[src/rtl/pipelined_addsub_if.sv]
// pipelined_addsub_if: operand/result handshake bundle for the pipelined adder.
interface pipelined_addsub_if #(
    parameter int WIDTH = 32
);
    logic             in_valid;
    logic             in_ready;
    logic [WIDTH-1:0] a;
    logic [WIDTH-1:0] b;
    logic             sub;
    logic             use_cin;
    logic             cin;
    logic             out_valid;
    logic             out_ready;
    logic [WIDTH-1:0] sum;
    logic             carry_out;
    logic             overflow;
    logic             zero;
    modport master (
        output in_valid, a, b, sub, use_cin, cin, out_ready,
        input  in_ready, out_valid, sum, carry_out, overflow, zero
    );
    modport slave (
        input  in_valid, a, b, sub, use_cin, cin, out_ready,
        output in_ready, out_valid, sum, carry_out, overflow, zero
    );
endinterface

[src/rtl/pipelined_addsub.sv]
// pipelined_addsub: WIDTH-bit add/sub split into STAGES carry-registered slices with valid/ready flow control.
module pipelined_addsub #(
    parameter int WIDTH  = 32,
    parameter int STAGES = 4
) (
    input  logic              clock,
    input  logic              rst_n,
    pipelined_addsub_if.slave bus
);
    localparam int S = WIDTH / STAGES;
    logic adv;
    assign adv          = !bus.out_valid || bus.out_ready;
    assign bus.in_ready = adv;
    for (genvar k = 0; k < STAGES; k++) begin : g_stage
        // operands shrink by one slice per stage; finished sum bits grow by one
        localparam int W = WIDTH - k * S;
        logic [W-1:0]       a_d, b_d;
        logic [(k+1)*S-1:0] s_d, s_q;
        logic [S:0]         r;
        logic               v_d, c_d, z_d, v_q, c_q, z_q;
        if (k == 0) begin : g_in
            assign a_d = bus.a;
            assign b_d = bus.sub ? ~bus.b : bus.b;
            assign c_d = bus.sub || (bus.use_cin && bus.cin);
            assign v_d = bus.in_valid;
            assign z_d = 1'b1;
            assign s_d = r[S-1:0];
        end else begin : g_in
            assign a_d = g_stage[k-1].g_ops.a_q;
            assign b_d = g_stage[k-1].g_ops.b_q;
            assign c_d = g_stage[k-1].c_q;
            assign v_d = g_stage[k-1].v_q;
            assign z_d = g_stage[k-1].z_q;
            assign s_d = {r[S-1:0], g_stage[k-1].s_q};
        end
        assign r = {1'b0, a_d[S-1:0]} + {1'b0, b_d[S-1:0]} + {{S{1'b0}}, c_d};
        always_ff @(posedge clock or negedge rst_n) begin
            if (!rst_n) begin
                v_q <= 1'b0;
                c_q <= 1'b0;
                z_q <= 1'b0;
                s_q <= '0;
            end else if (adv) begin
                v_q <= v_d;
                c_q <= r[S];
                z_q <= z_d && (r[S-1:0] == '0);
                s_q <= s_d;
            end
        end
        if (k < STAGES - 1) begin : g_ops
            logic [W-S-1:0] a_q, b_q;
            always_ff @(posedge clock or negedge rst_n) begin
                if (!rst_n) begin
                    a_q <= '0;
                    b_q <= '0;
                end else if (adv) begin
                    a_q <= a_d[W-1:S];
                    b_q <= b_d[W-1:S];
                end
            end
        end else begin : g_last
            // carry into the MSB is recovered as a ^ b ^ sum at that bit
            logic o_q;
            always_ff @(posedge clock or negedge rst_n) begin
                if (!rst_n) o_q <= 1'b0;
                else if (adv) o_q <= a_d[S-1] ^ b_d[S-1] ^ r[S-1] ^ r[S];
            end
        end
    end
    assign bus.out_valid = g_stage[STAGES-1].v_q;
    assign bus.sum       = g_stage[STAGES-1].s_q;
    assign bus.carry_out = g_stage[STAGES-1].c_q;
    assign bus.zero      = g_stage[STAGES-1].z_q;
    assign bus.overflow  = g_stage[STAGES-1].g_last.o_q;
endmodule

[src/flat_wrapper.sv]
// flat-port wrapper written by rule: the top's interface ports become plain ports
module pipelined_addsub_flat 
#(
    parameter int WIDTH  = 32,
    parameter int STAGES = 4
)
  (clock, rst_n, bus_in_valid, bus_a, bus_b, bus_sub, bus_use_cin, bus_cin, bus_out_ready, bus_in_ready, bus_out_valid, bus_sum, bus_carry_out, bus_overflow, bus_zero);
  pipelined_addsub_if #(.WIDTH(WIDTH)) bus_i ();
  input  logic clock;
  input  logic rst_n;
  input wire logic [$bits(bus_i.in_valid)-1:0] bus_in_valid;
  input wire logic [$bits(bus_i.a)-1:0] bus_a;
  input wire logic [$bits(bus_i.b)-1:0] bus_b;
  input wire logic [$bits(bus_i.sub)-1:0] bus_sub;
  input wire logic [$bits(bus_i.use_cin)-1:0] bus_use_cin;
  input wire logic [$bits(bus_i.cin)-1:0] bus_cin;
  input wire logic [$bits(bus_i.out_ready)-1:0] bus_out_ready;
  output wire logic [$bits(bus_i.in_ready)-1:0] bus_in_ready;
  output wire logic [$bits(bus_i.out_valid)-1:0] bus_out_valid;
  output wire logic [$bits(bus_i.sum)-1:0] bus_sum;
  output wire logic [$bits(bus_i.carry_out)-1:0] bus_carry_out;
  output wire logic [$bits(bus_i.overflow)-1:0] bus_overflow;
  output wire logic [$bits(bus_i.zero)-1:0] bus_zero;
  assign bus_i.in_valid = bus_in_valid;
  assign bus_i.a = bus_a;
  assign bus_i.b = bus_b;
  assign bus_i.sub = bus_sub;
  assign bus_i.use_cin = bus_use_cin;
  assign bus_i.cin = bus_cin;
  assign bus_i.out_ready = bus_out_ready;
  assign bus_in_ready = bus_i.in_ready;
  assign bus_out_valid = bus_i.out_valid;
  assign bus_sum = bus_i.sum;
  assign bus_carry_out = bus_i.carry_out;
  assign bus_overflow = bus_i.overflow;
  assign bus_zero = bus_i.zero;
  pipelined_addsub #(.WIDTH(WIDTH), .STAGES(STAGES)) u_core (.clock(clock), .rst_n(rst_n), .bus(bus_i));
endmodule
[config.mk]
export PLATFORM = asap7
export DESIGN_NAME = pipelined_addsub_flat
export DESIGN_NICKNAME = d
export VERILOG_FILES = /design/src/rtl/pipelined_addsub_if.sv /design/src/rtl/pipelined_addsub.sv /design/src/flat_wrapper.sv
export SDC_FILE = /design/constraint.sdc
export NUM_CORES = 1
export LEC_CHECK = 0
export CORE_ASPECT_RATIO = 2
export CORE_MARGIN = 1.5
export CORE_UTILIZATION = 35
export CORNER = WC
export CTS_BUF_LIST = BUFx16f_ASAP7_75t_R
export CTS_CLUSTER_SIZE = 14
export DETAILED_ROUTE_END_ITERATION = 16
export DONT_BUFFER_PORTS = 1
export GPL_TIMING_DRIVEN = 0
export SYNTH_ARGS = -nofsm -noshare
export SYNTH_HDL_FRONTEND = slang
export SYNTH_SLANG_ARGS = --single-unit
[constraint.sdc]
# times in ps, capacitances in fF
create_clock -name clock -period 1500 [get_ports clock]
set_clock_uncertainty 10 [all_clocks]
set_input_delay 225 -clock clock [delete_from_list [all_inputs] [get_ports clock]]
set_output_delay 225 -clock clock [all_outputs]
set_load 1 [all_outputs]
After elaboration in Yosys (flattened, before gate mapping)
Index checks and enable logic that the tools add are counted.

Flip-flop bits (word level): 189. Input port bits: 71. Output and inout port bits: 37. Logic and storage cells: 47.

Add/subtract/negate cells: 8. Multiplexer cells: 1. Bitwise logic cells: 4. Reduce and logical (&&, ||, !) cells: 11.

Operators with widths (number): 8-bit by 8-bit adder with 9-bit output (4); 9-bit by 1-bit adder with 9-bit output (4); 8-bit logical NOT (4); 32-bit two-way mux (1); 32-bit NOT (1); 1-bit logical AND (4); 1-bit bitwise XOR (3); 1-bit logical OR (2); 1-bit logical NOT (1).

Logic depth before layout (Yosys ltp)
Gate-level depths: netlist of the first run.

Word-level depth: 5. Mapped depth: 16. Depth with buffers taken out: 16.

Least setup slack after synthesis of the first run
OpenSTA, ideal clock, no wires.

Path type: input to register. From: input bus_sub. To: register u_core.g_stage[0].z_q. Arrival time: 870.7 ps. Data required time: 1457.0 ps. Slack: 586.3 ps. Cell stages on the path: 13. Path buffers: 4. Cell sequence: BUFx12f BUFx2 BUFx2 XNOR2x2 FAx1 NOR2x1 OA21x2 AO21x1 OR5x1 NAND3x1 AO211x2 AO32x1 BUFx3.

Cells in the longest elaborated chain, start to end: 4. Elaborated cells between the ends (all ways): 5. Classes of those cells: add/sub: 2; mux: 1; reduce/logical: 2.

RTL lines: start, declared (line flat_wrapper.sv:14) `input wire logic [$bits(bus_i.sub)-1:0] bus_sub;`; 32-bit two-way mux (line pipelined_addsub.sv:23) `assign b_d = bus.sub ? ~bus.b : bus.b;`; 8-bit by 8-bit adder with 9-bit output (line pipelined_addsub.sv:36) `assign r = {1'b0, a_d[S-1:0]} + {1'b0, b_d[S-1:0]} + {{S{1'b0}}, c_d};`; 9-bit by 1-bit adder with 9-bit output * (line pipelined_addsub.sv:36); 8-bit logical NOT * (line pipelined_addsub.sv:46) `z_q <= z_d && (r[S-1:0] == '0);`; end signal, assigned (line pipelined_addsub.sv:46); end, declared (line pipelined_addsub.sv:20) `logic v_d, c_d, z_d, v_q, c_q, z_q;`.

Every way passes the cells marked *; elsewhere a longest branch is shown, timed or not. A chain may end at the register's enable or synchronous reset.

Final worst setup path of the first run
Same ends and word-level chain as after synthesis.

==> run_results.csv, run 1 <==
group,metric,value,unit
logic_synthesis,avgSynthCellArea,0.161,µm²
grt,overflow,0,
drt,vias_per_cell,6.19,
cells_and_area,layout_common_cells,"DFFASRHQNx1 (189), TIEHIx1 (189), AND2x2 (82)",
floorplan,die_w,17.1,µm
status,outcome,"complete, no violations",
pwr,ir_drop,0.000969,V
clocking,cts_buffers,17,
clocking,clkLatencyLatePin,85,ps
clocking,clock_sinks,189,
logic_synthesis,yosys_register_bits,189,
drt,routedWlPerCell,2.17,µm
placed_design,place_inst,1266,
cells_and_area,final_area,161,µm²
worst_setup_path,path_cells,"BUFx12f -> BUFx2 -> BUFx2 -> XNOR2x2 -> FAx1 -> NOR2x1 -> OA21x2 -> AO21x1 -> OR5x1 -> NAND3x1 -> AO211x2 -> AO32x1 -> BUFx3",
sta,max_slew.worst_pin.slew,201,ps
sta,rsz0062_at_grt,"no",
pwr,power_density,3560,nW/µm²
drt,drc,0,
sta,fin_crit_sh,59.3,%
clocking,post_cts_resized,0,
logic_synthesis,synth_cell_type_count,36,
worst_setup_path,path_class,"in -> reg",
cells_and_area,drive_above_1_share,30.1,%
floorplan,core_area,396,µm²
worst_setup_path,critPathArrivalTime,927,ps
logic_synthesis,synthesis.area,140,µm²
placed_design,io_buffer_count,0,
sta,final.setup.tns,0,ps
drt,via_count,8035,
floorplan,fp.dieArea,535,µm²
logic_synthesis,synth_area_leader_cell,"DFFASRHQNx1",
worst_setup_path,start_kind,"primary input",
worst_setup_path,r2r_cells,16,
clocking,cts_tree,"built",
clocking,clockBufferDepth,2,
worst_setup_path,crit_top_cell,"BUFx2",
drt,ant_nets,0,
worst_setup_path,required,1537,ps
clocking,clk_pin_slew,21,ps
logic_synthesis,yosysSeqAreaShare,51.3,%
min_path,hold_depth,1,
sta,relSlewSlack,37.2,%
drt,first_pass_iters,4,
grt,grt_pass1_wl,4.31,mm
clocking,htreeDepth,4,
cells_and_area,area_growth,15.5,%
logic_synthesis,ys_top_cells_by_area,"DFFASRHQNx1 (51%), AOI21x1 (5.7%), AND2x2 (5.1%)",
worst_setup_path,endpoint_kind,"flip-flop",
logic_synthesis,post_synth_inst_count,870,
floorplan,fp.dieH,31.3,µm
clocking,cts_root_buf,"BUFx16f",
sta,timing.final.hold_violations,0,
sta,finalSetupViolations,0,
worst_setup_path,critPathMaxFanout,10,
logic_synthesis,synth_top_area_share,51.3,%
floorplan,rows,104,
cells_and_area,n_antenna_cell,0,
drt,drtIter0Drc,114,
worst_setup_path,slowest_stage,"OR5x1",
cells_and_area,nNetsFinal,1162,
placed_design,place.gp.congestion,0.550,
clocking,postCtsSetupRepairBufs,0,
sta,finalMaxSlewViolations,0,
grt,grt_pass1_vias,7730,
run,drv_cap,0,
grt,grt_usage,6.50,%
clocking,cts_hold_buf,0,
placed_design,hpwl,2.22,mm
cells_and_area,fin_util,40.8,%
drt,wl_m2,973,µm
drt,m3_length,1.52,mm
cells_and_area,finalNonFillerCells,1299,
drt,wl_m4,234,µm
min_path,hold_class,"reg -> reg",
grt,grt_max_degree,190,
sta,min_period,890,ps
pwr,power.leakage,1360,nW
cells_and_area,nFillCells,1938,
placed_design,placed_cell_area,154,µm²
worst_setup_path,cpPeakStageDelay,86,ps
drt,wl,2.82,mm
floorplan,ios,108,
logic_synthesis,yosysWarnings,1,
floorplan,start_util,35.3,%
sta,max_freq,1.12,GHz
## sequential cells by signal, summed over array words and instances, names as in the netlist
signal,flops
u_core.bus.carry_out,1
u_core.bus.out_valid,1
u_core.bus.overflow,1
u_core.bus.sum,32
u_core.bus.zero,1
u_core.g_stage.c_q,3
u_core.g_stage.g_ops.a_q,48
u_core.g_stage.g_ops.b_q,48
u_core.g_stage.s_q,48
u_core.g_stage.v_q,3
u_core.g_stage.z_q,3
## area by class of cell
cell class,instances,area [µm²],area share (%)
Sequential cell,189,71.6,44.4
Multi-Input combinational cell,554,61.0,37.8
Tie cell,189,8.27,5.12
Tap cell,208,6.07,3.76
Clock buffer,17,5.45,3.38
Buffer,46,3.56,2.21
Inverter,80,3.50,2.17
Clock inverter,15,1.43,0.886
Timing Repair Buffer,1,0.437,0.271
## through the flow
stage	setup WS [ps]	hold slack (ps)	total power, mW
final	610	62.2	0.574
after global routing	582	65.8	0.597
after CTS	606	64.5	0.578
after detailed placement	520	70.0	0.465
after global placement	526	69.6	0.462
after floorplan	586	67.1	0.433
## per-layer routing
metal  global-route usage [%]  vias up  share of wire [%]
M6                          0        0                  0
M3                       14.5      333                 54
M7                          0        -                  0
M1                          -     3008                  -
M4                       2.58       61                8.3
M2                       12.4     4633                 35
M5                       2.04        0                3.3
## logic make-up after synthesis
logic type / after synthesis / share of synthesized area (%)
AO/OA/AOI/OAI: 222 / 17.2
other: 1 / 0.0313
XOR/XNOR: 67 / 7.69
buffers and inverters: 126 / 5.05
AND/OR/NAND/NOR: 227 / 14.5
adder cells (fa/ha/maj): 38 / 4.25
flip-flops: 189 / 51.3
## cell usage after synthesis, drive strengths merged
library cell,count
AND2,82
AND3,3
AND4,4
AO21,64
AO211,2
AO22,2
AO221,1
AO32,1
AOI21,68
AOI211,4
BUF,46
DFFASRHQN,189
FA,13
INV,80
MAJ,25
NAND2,62
NAND3,1
NOR2,56
NOR3,2
OA21,59
OA211,8
OA22,1
OA221,1
OA31,1
OA33,1
OAI21,8
OAI22,1
OR2,3
OR3,7
OR4,4
OR5,3
TIEHI,1
XNOR2,26
XOR2,41
## worst paths after layout
kind / startpoint / endpoint / slack, ps
max: bus_sub / u_core.g_stage[0].z_q / 610
min: u_core.g_stage[1].s_q[7] / u_core.g_stage[2].s_q[7] / 62
max reg2reg: u_core.g_stage[0].g_ops.b_q[0] / u_core.g_stage[1].z_q / 674
min reg2reg: u_core.g_stage[1].s_q[7] / u_core.g_stage[2].s_q[7] / 62
max in group asynchronous: rst_n / u_core.g_stage[0].g_ops.b_q[1] / 1235
min in group asynchronous: rst_n / u_core.g_stage[0].g_ops.a_q[22] / 103
## worst max-delay path, delay by kind of cell
kind | cells | cell delay (ps)
compound gates | 4 | 192
simple gates | 3 | 181
buf+inv | 4 | 181
fa+ha+maj | 1 | 73
xor+xnor | 1 | 72
## where the power goes
part | leakage, nW | switching, mW | internal, mW
clock network | 139 | 0.0485 | 0.0642
logic | 746 | 0.110 | 0.122
registers | 476 | 0.0371 | 0.191
total | 1360 | 0.196 | 0.377
Power figures use the tool's default switching activity.
==> run 2: changes to the inputs <==
ABC_AREA = 1   (was unset)
clock period = 780 ps   (was 1500 ps; I/O delays follow)
==> run_results.csv, run 2 <==
group,metric,value,unit
worst_setup_path,slowest_stage,"DFFASRHQNx1",
clocking,cts_buffers,17,
grt,grt_usage,6.97,%
drt,first_pass_iters,4,
placed_design,io_buffer_count,0,
sta,max_slew.worst_pin.slew,241,ps
logic_synthesis,synth_area_leader_cell,"DFFASRHQNx1",
sta,min_period,753,ps
clocking,clkLatencyLatePin,88,ps
pwr,power.leakage,1350,nW
grt,grt_pass1_vias,7931,
logic_synthesis,ys.flop_type,"DFFASRHQNx1",
drt,routedWlPerCell,2.20,µm
drt,ant_nets,0,
pwr,power,1.15,mW
logic_synthesis,yosysSeqAreaShare,51.0,%
worst_setup_path,critPathMaxFanout,3,
clocking,cts_root_buf,"BUFx16f",
worst_setup_path,path_class,"reg -> reg",
cells_and_area,area_growth,16.0,%
sta,fin_crit_sh,96.6,%
placed_design,place.gp.congestion,0.547,
clocking,clockBufferDepth,2,
clocking,cts_tree,"built",
floorplan,die_w,17.2,µm
logic_synthesis,async_reset_ff_share,100,%
pwr,power_density,7080,nW/µm²
cells_and_area,largest_registers,"u_core.g_stage.g_ops.a_q x48, u_core.g_stage.g_ops.b_q x48, u_core.g_stage.s_q x48",
worst_setup_path,critPathBufInv,5,
clocking,htreeDepth,4,
grt,overflow,0,
logic_synthesis,avgSynthCellArea,0.149,µm²
logic_synthesis,synthesis.area,141,µm²
logic_synthesis,synth_top_area_share,51.0,%
run,drv_cap,0,
grt,grt_max_degree,110,
cells_and_area,nNetsFinal,1240,
logic_synthesis,synth_common_cells,"DFFASRHQNx1 (189), AO21x1 (166), NOR2x1 (154)",
logic_synthesis,synth_cell_type_count,33,
cells_and_area,finalNonFillerCells,1377,
clocking,clock_sinks,189,
logic_synthesis,ys_top_cells_by_area,"DFFASRHQNx1 (51%), AO21x1 (10%), NOR2x1 (9.6%)",
pwr,ir_drop,0.00203,V
worst_setup_path,critPathArrivalTime,793,ps
worst_setup_path,endpoint_kind,"flip-flop",
status,outcome,"complete, no violations",
drt,via_count,8350,
logic_synthesis,yosysWarnings,1,
sta,relSlewSlack,24.6,%
logic_synthesis,post_synth_inst_count,942,
floorplan,core_area,397,µm²
floorplan,rows,104,
floorplan,fp.dieH,31.3,µm
sta,max_freq,1.33,GHz
drt,vias_per_cell,6.06,
logic_synthesis,post-synth-top-count-cell,"DFFASRHQNx1",
cells_and_area,drive_above_1_share,15.6,%
cells_and_area,layout_common_cells,"DFFASRHQNx1 (189), TIEHIx1 (189), AO21x1 (166)",
placed_design,place_inst,1338,
floorplan,fp.dieArea,538,µm²
worst_setup_path,cp_top_family,"adder cells",
worst_setup_path,path_cells,"INVx1 -> FAx1 -> INVx1 -> FAx1 -> INVx1 -> FAx1 -> OA211x2 -> AOI21x1 -> NAND2x1 -> AO22x1 -> FAx1 -> BUFx3 -> INVx1 -> AND5x1 -> AND3x1 -> NAND2x1 -> OAI21x1",
min_path,hold_class,"in -> reg",
grt,grt_pass1_wl,4.55,mm
logic_synthesis,yosys_register_bits,189,
worst_setup_path,required,819,ps
sta,rsz0062_at_grt,"yes",
clocking,clk_pin_slew,20,ps
sta,finalMaxSlewViolations,0,
sta,finalSetupViolations,0,
drt,drtIter0Drc,105,
sta,timing.final.hold_violations,0,
placed_design,hpwl,2.35,mm
floorplan,start_util,35.4,%
floorplan,ios,108,
worst_setup_path,start_kind,"flip-flop",
worst_setup_path,cpPeakStageDelay,87,ps
drt,wl,3.03,mm
drt,drc,0,
cells_and_area,n_antenna_cell,0,
sta,final.setup.tns,0,ps
[run 2: power by group]
group          switching (mW)  leakage [nW]  internal (mW)
Clock                   0.101           148          0.127
Sequential             0.0700           451          0.366
Combinational           0.262           747          0.228
Total                   0.433          1350          0.721
[run 2: logic make-up (layout without fill, tap and decap cells)]
group	count (synthesis)	count (layout)	synth area share, %
AO/OA/AOI/OAI	258	258	17.9
XOR/XNOR	61	61	7.01
AND/OR/NAND/NOR	241	241	15.3
adder cells (fa/ha/maj)	15	15	2.07
buffers and inverters	177	216	6.76
other	1	189	0.0311
flip-flops	189	189	51.0
[run 2: stage by stage]
step                setup slack, ps  instance area, µm²  hold slack [ps]  utilization [%]
finish                         26.7                 163             24.9             41.1
global route                  -2.05                 163             19.9             41.1
CTS                            13.6                 163             19.4             41.0
detailed placement             1.64                 155             72.9             39.0
global placement               4.74                 155             71.9             39.0
floorplan                      76.2                 149             68.9                -
[run 2: path summary, 6_finish.rpt]
kind | end | start | depth (start not counted) | slack, ps
max | u_core.g_stage[1].z_q | u_core.g_stage[0].g_ops.a_q[0] | 17 | 27
min | u_core.g_stage[0].g_ops.a_q[13] | bus_a[21] | 1 | 25
max reg2reg | u_core.g_stage[1].z_q | u_core.g_stage[0].g_ops.a_q[0] | 17 | 27
min reg2reg | u_core.g_stage[1].g_ops.a_q[11] | u_core.g_stage[1].g_ops.a_q[11] | 1 | 72
max in group asynchronous | u_core.g_stage[1].g_ops.b_q[4] | rst_n | 1 | 634
min in group asynchronous | u_core.g_stage[2].s_q[20] | rst_n | 1 | 46
[run 2: layout make-up]
class | instances | area [µm²]
fill | 2004 | 234
sequential | 189 | 71.6
multi-input combinational | 575 | 59.4
tie | 189 | 8.27
tap | 208 | 6.07
inverter | 130 | 5.77
clock buffer | 17 | 5.45
buffer | 47 | 3.75
clock inverter | 15 | 2.03
timing repair buffer | 7 | 0.729
[run 2: metal layers]
layer,wire length (µm),GRT usage (%),share of wire (%),vias up
M2,997,13.0,33,4736
M5,92,2.10,3.0,2
M3,1660,15.8,55,386
M6,0,0,0,0
M7,0,0,0,-
M4,279,2.78,9.2,55
M1,-,-,-,3171
[run 2: what timing repair did]
action | CTS | global route
pin swaps | 1 | 5
hold buffers | 3 | 0
setup buffers | 1 | 3
endpoints found under the setup margin | 1 | 2
endpoints found under the hold margin | 109 | 0
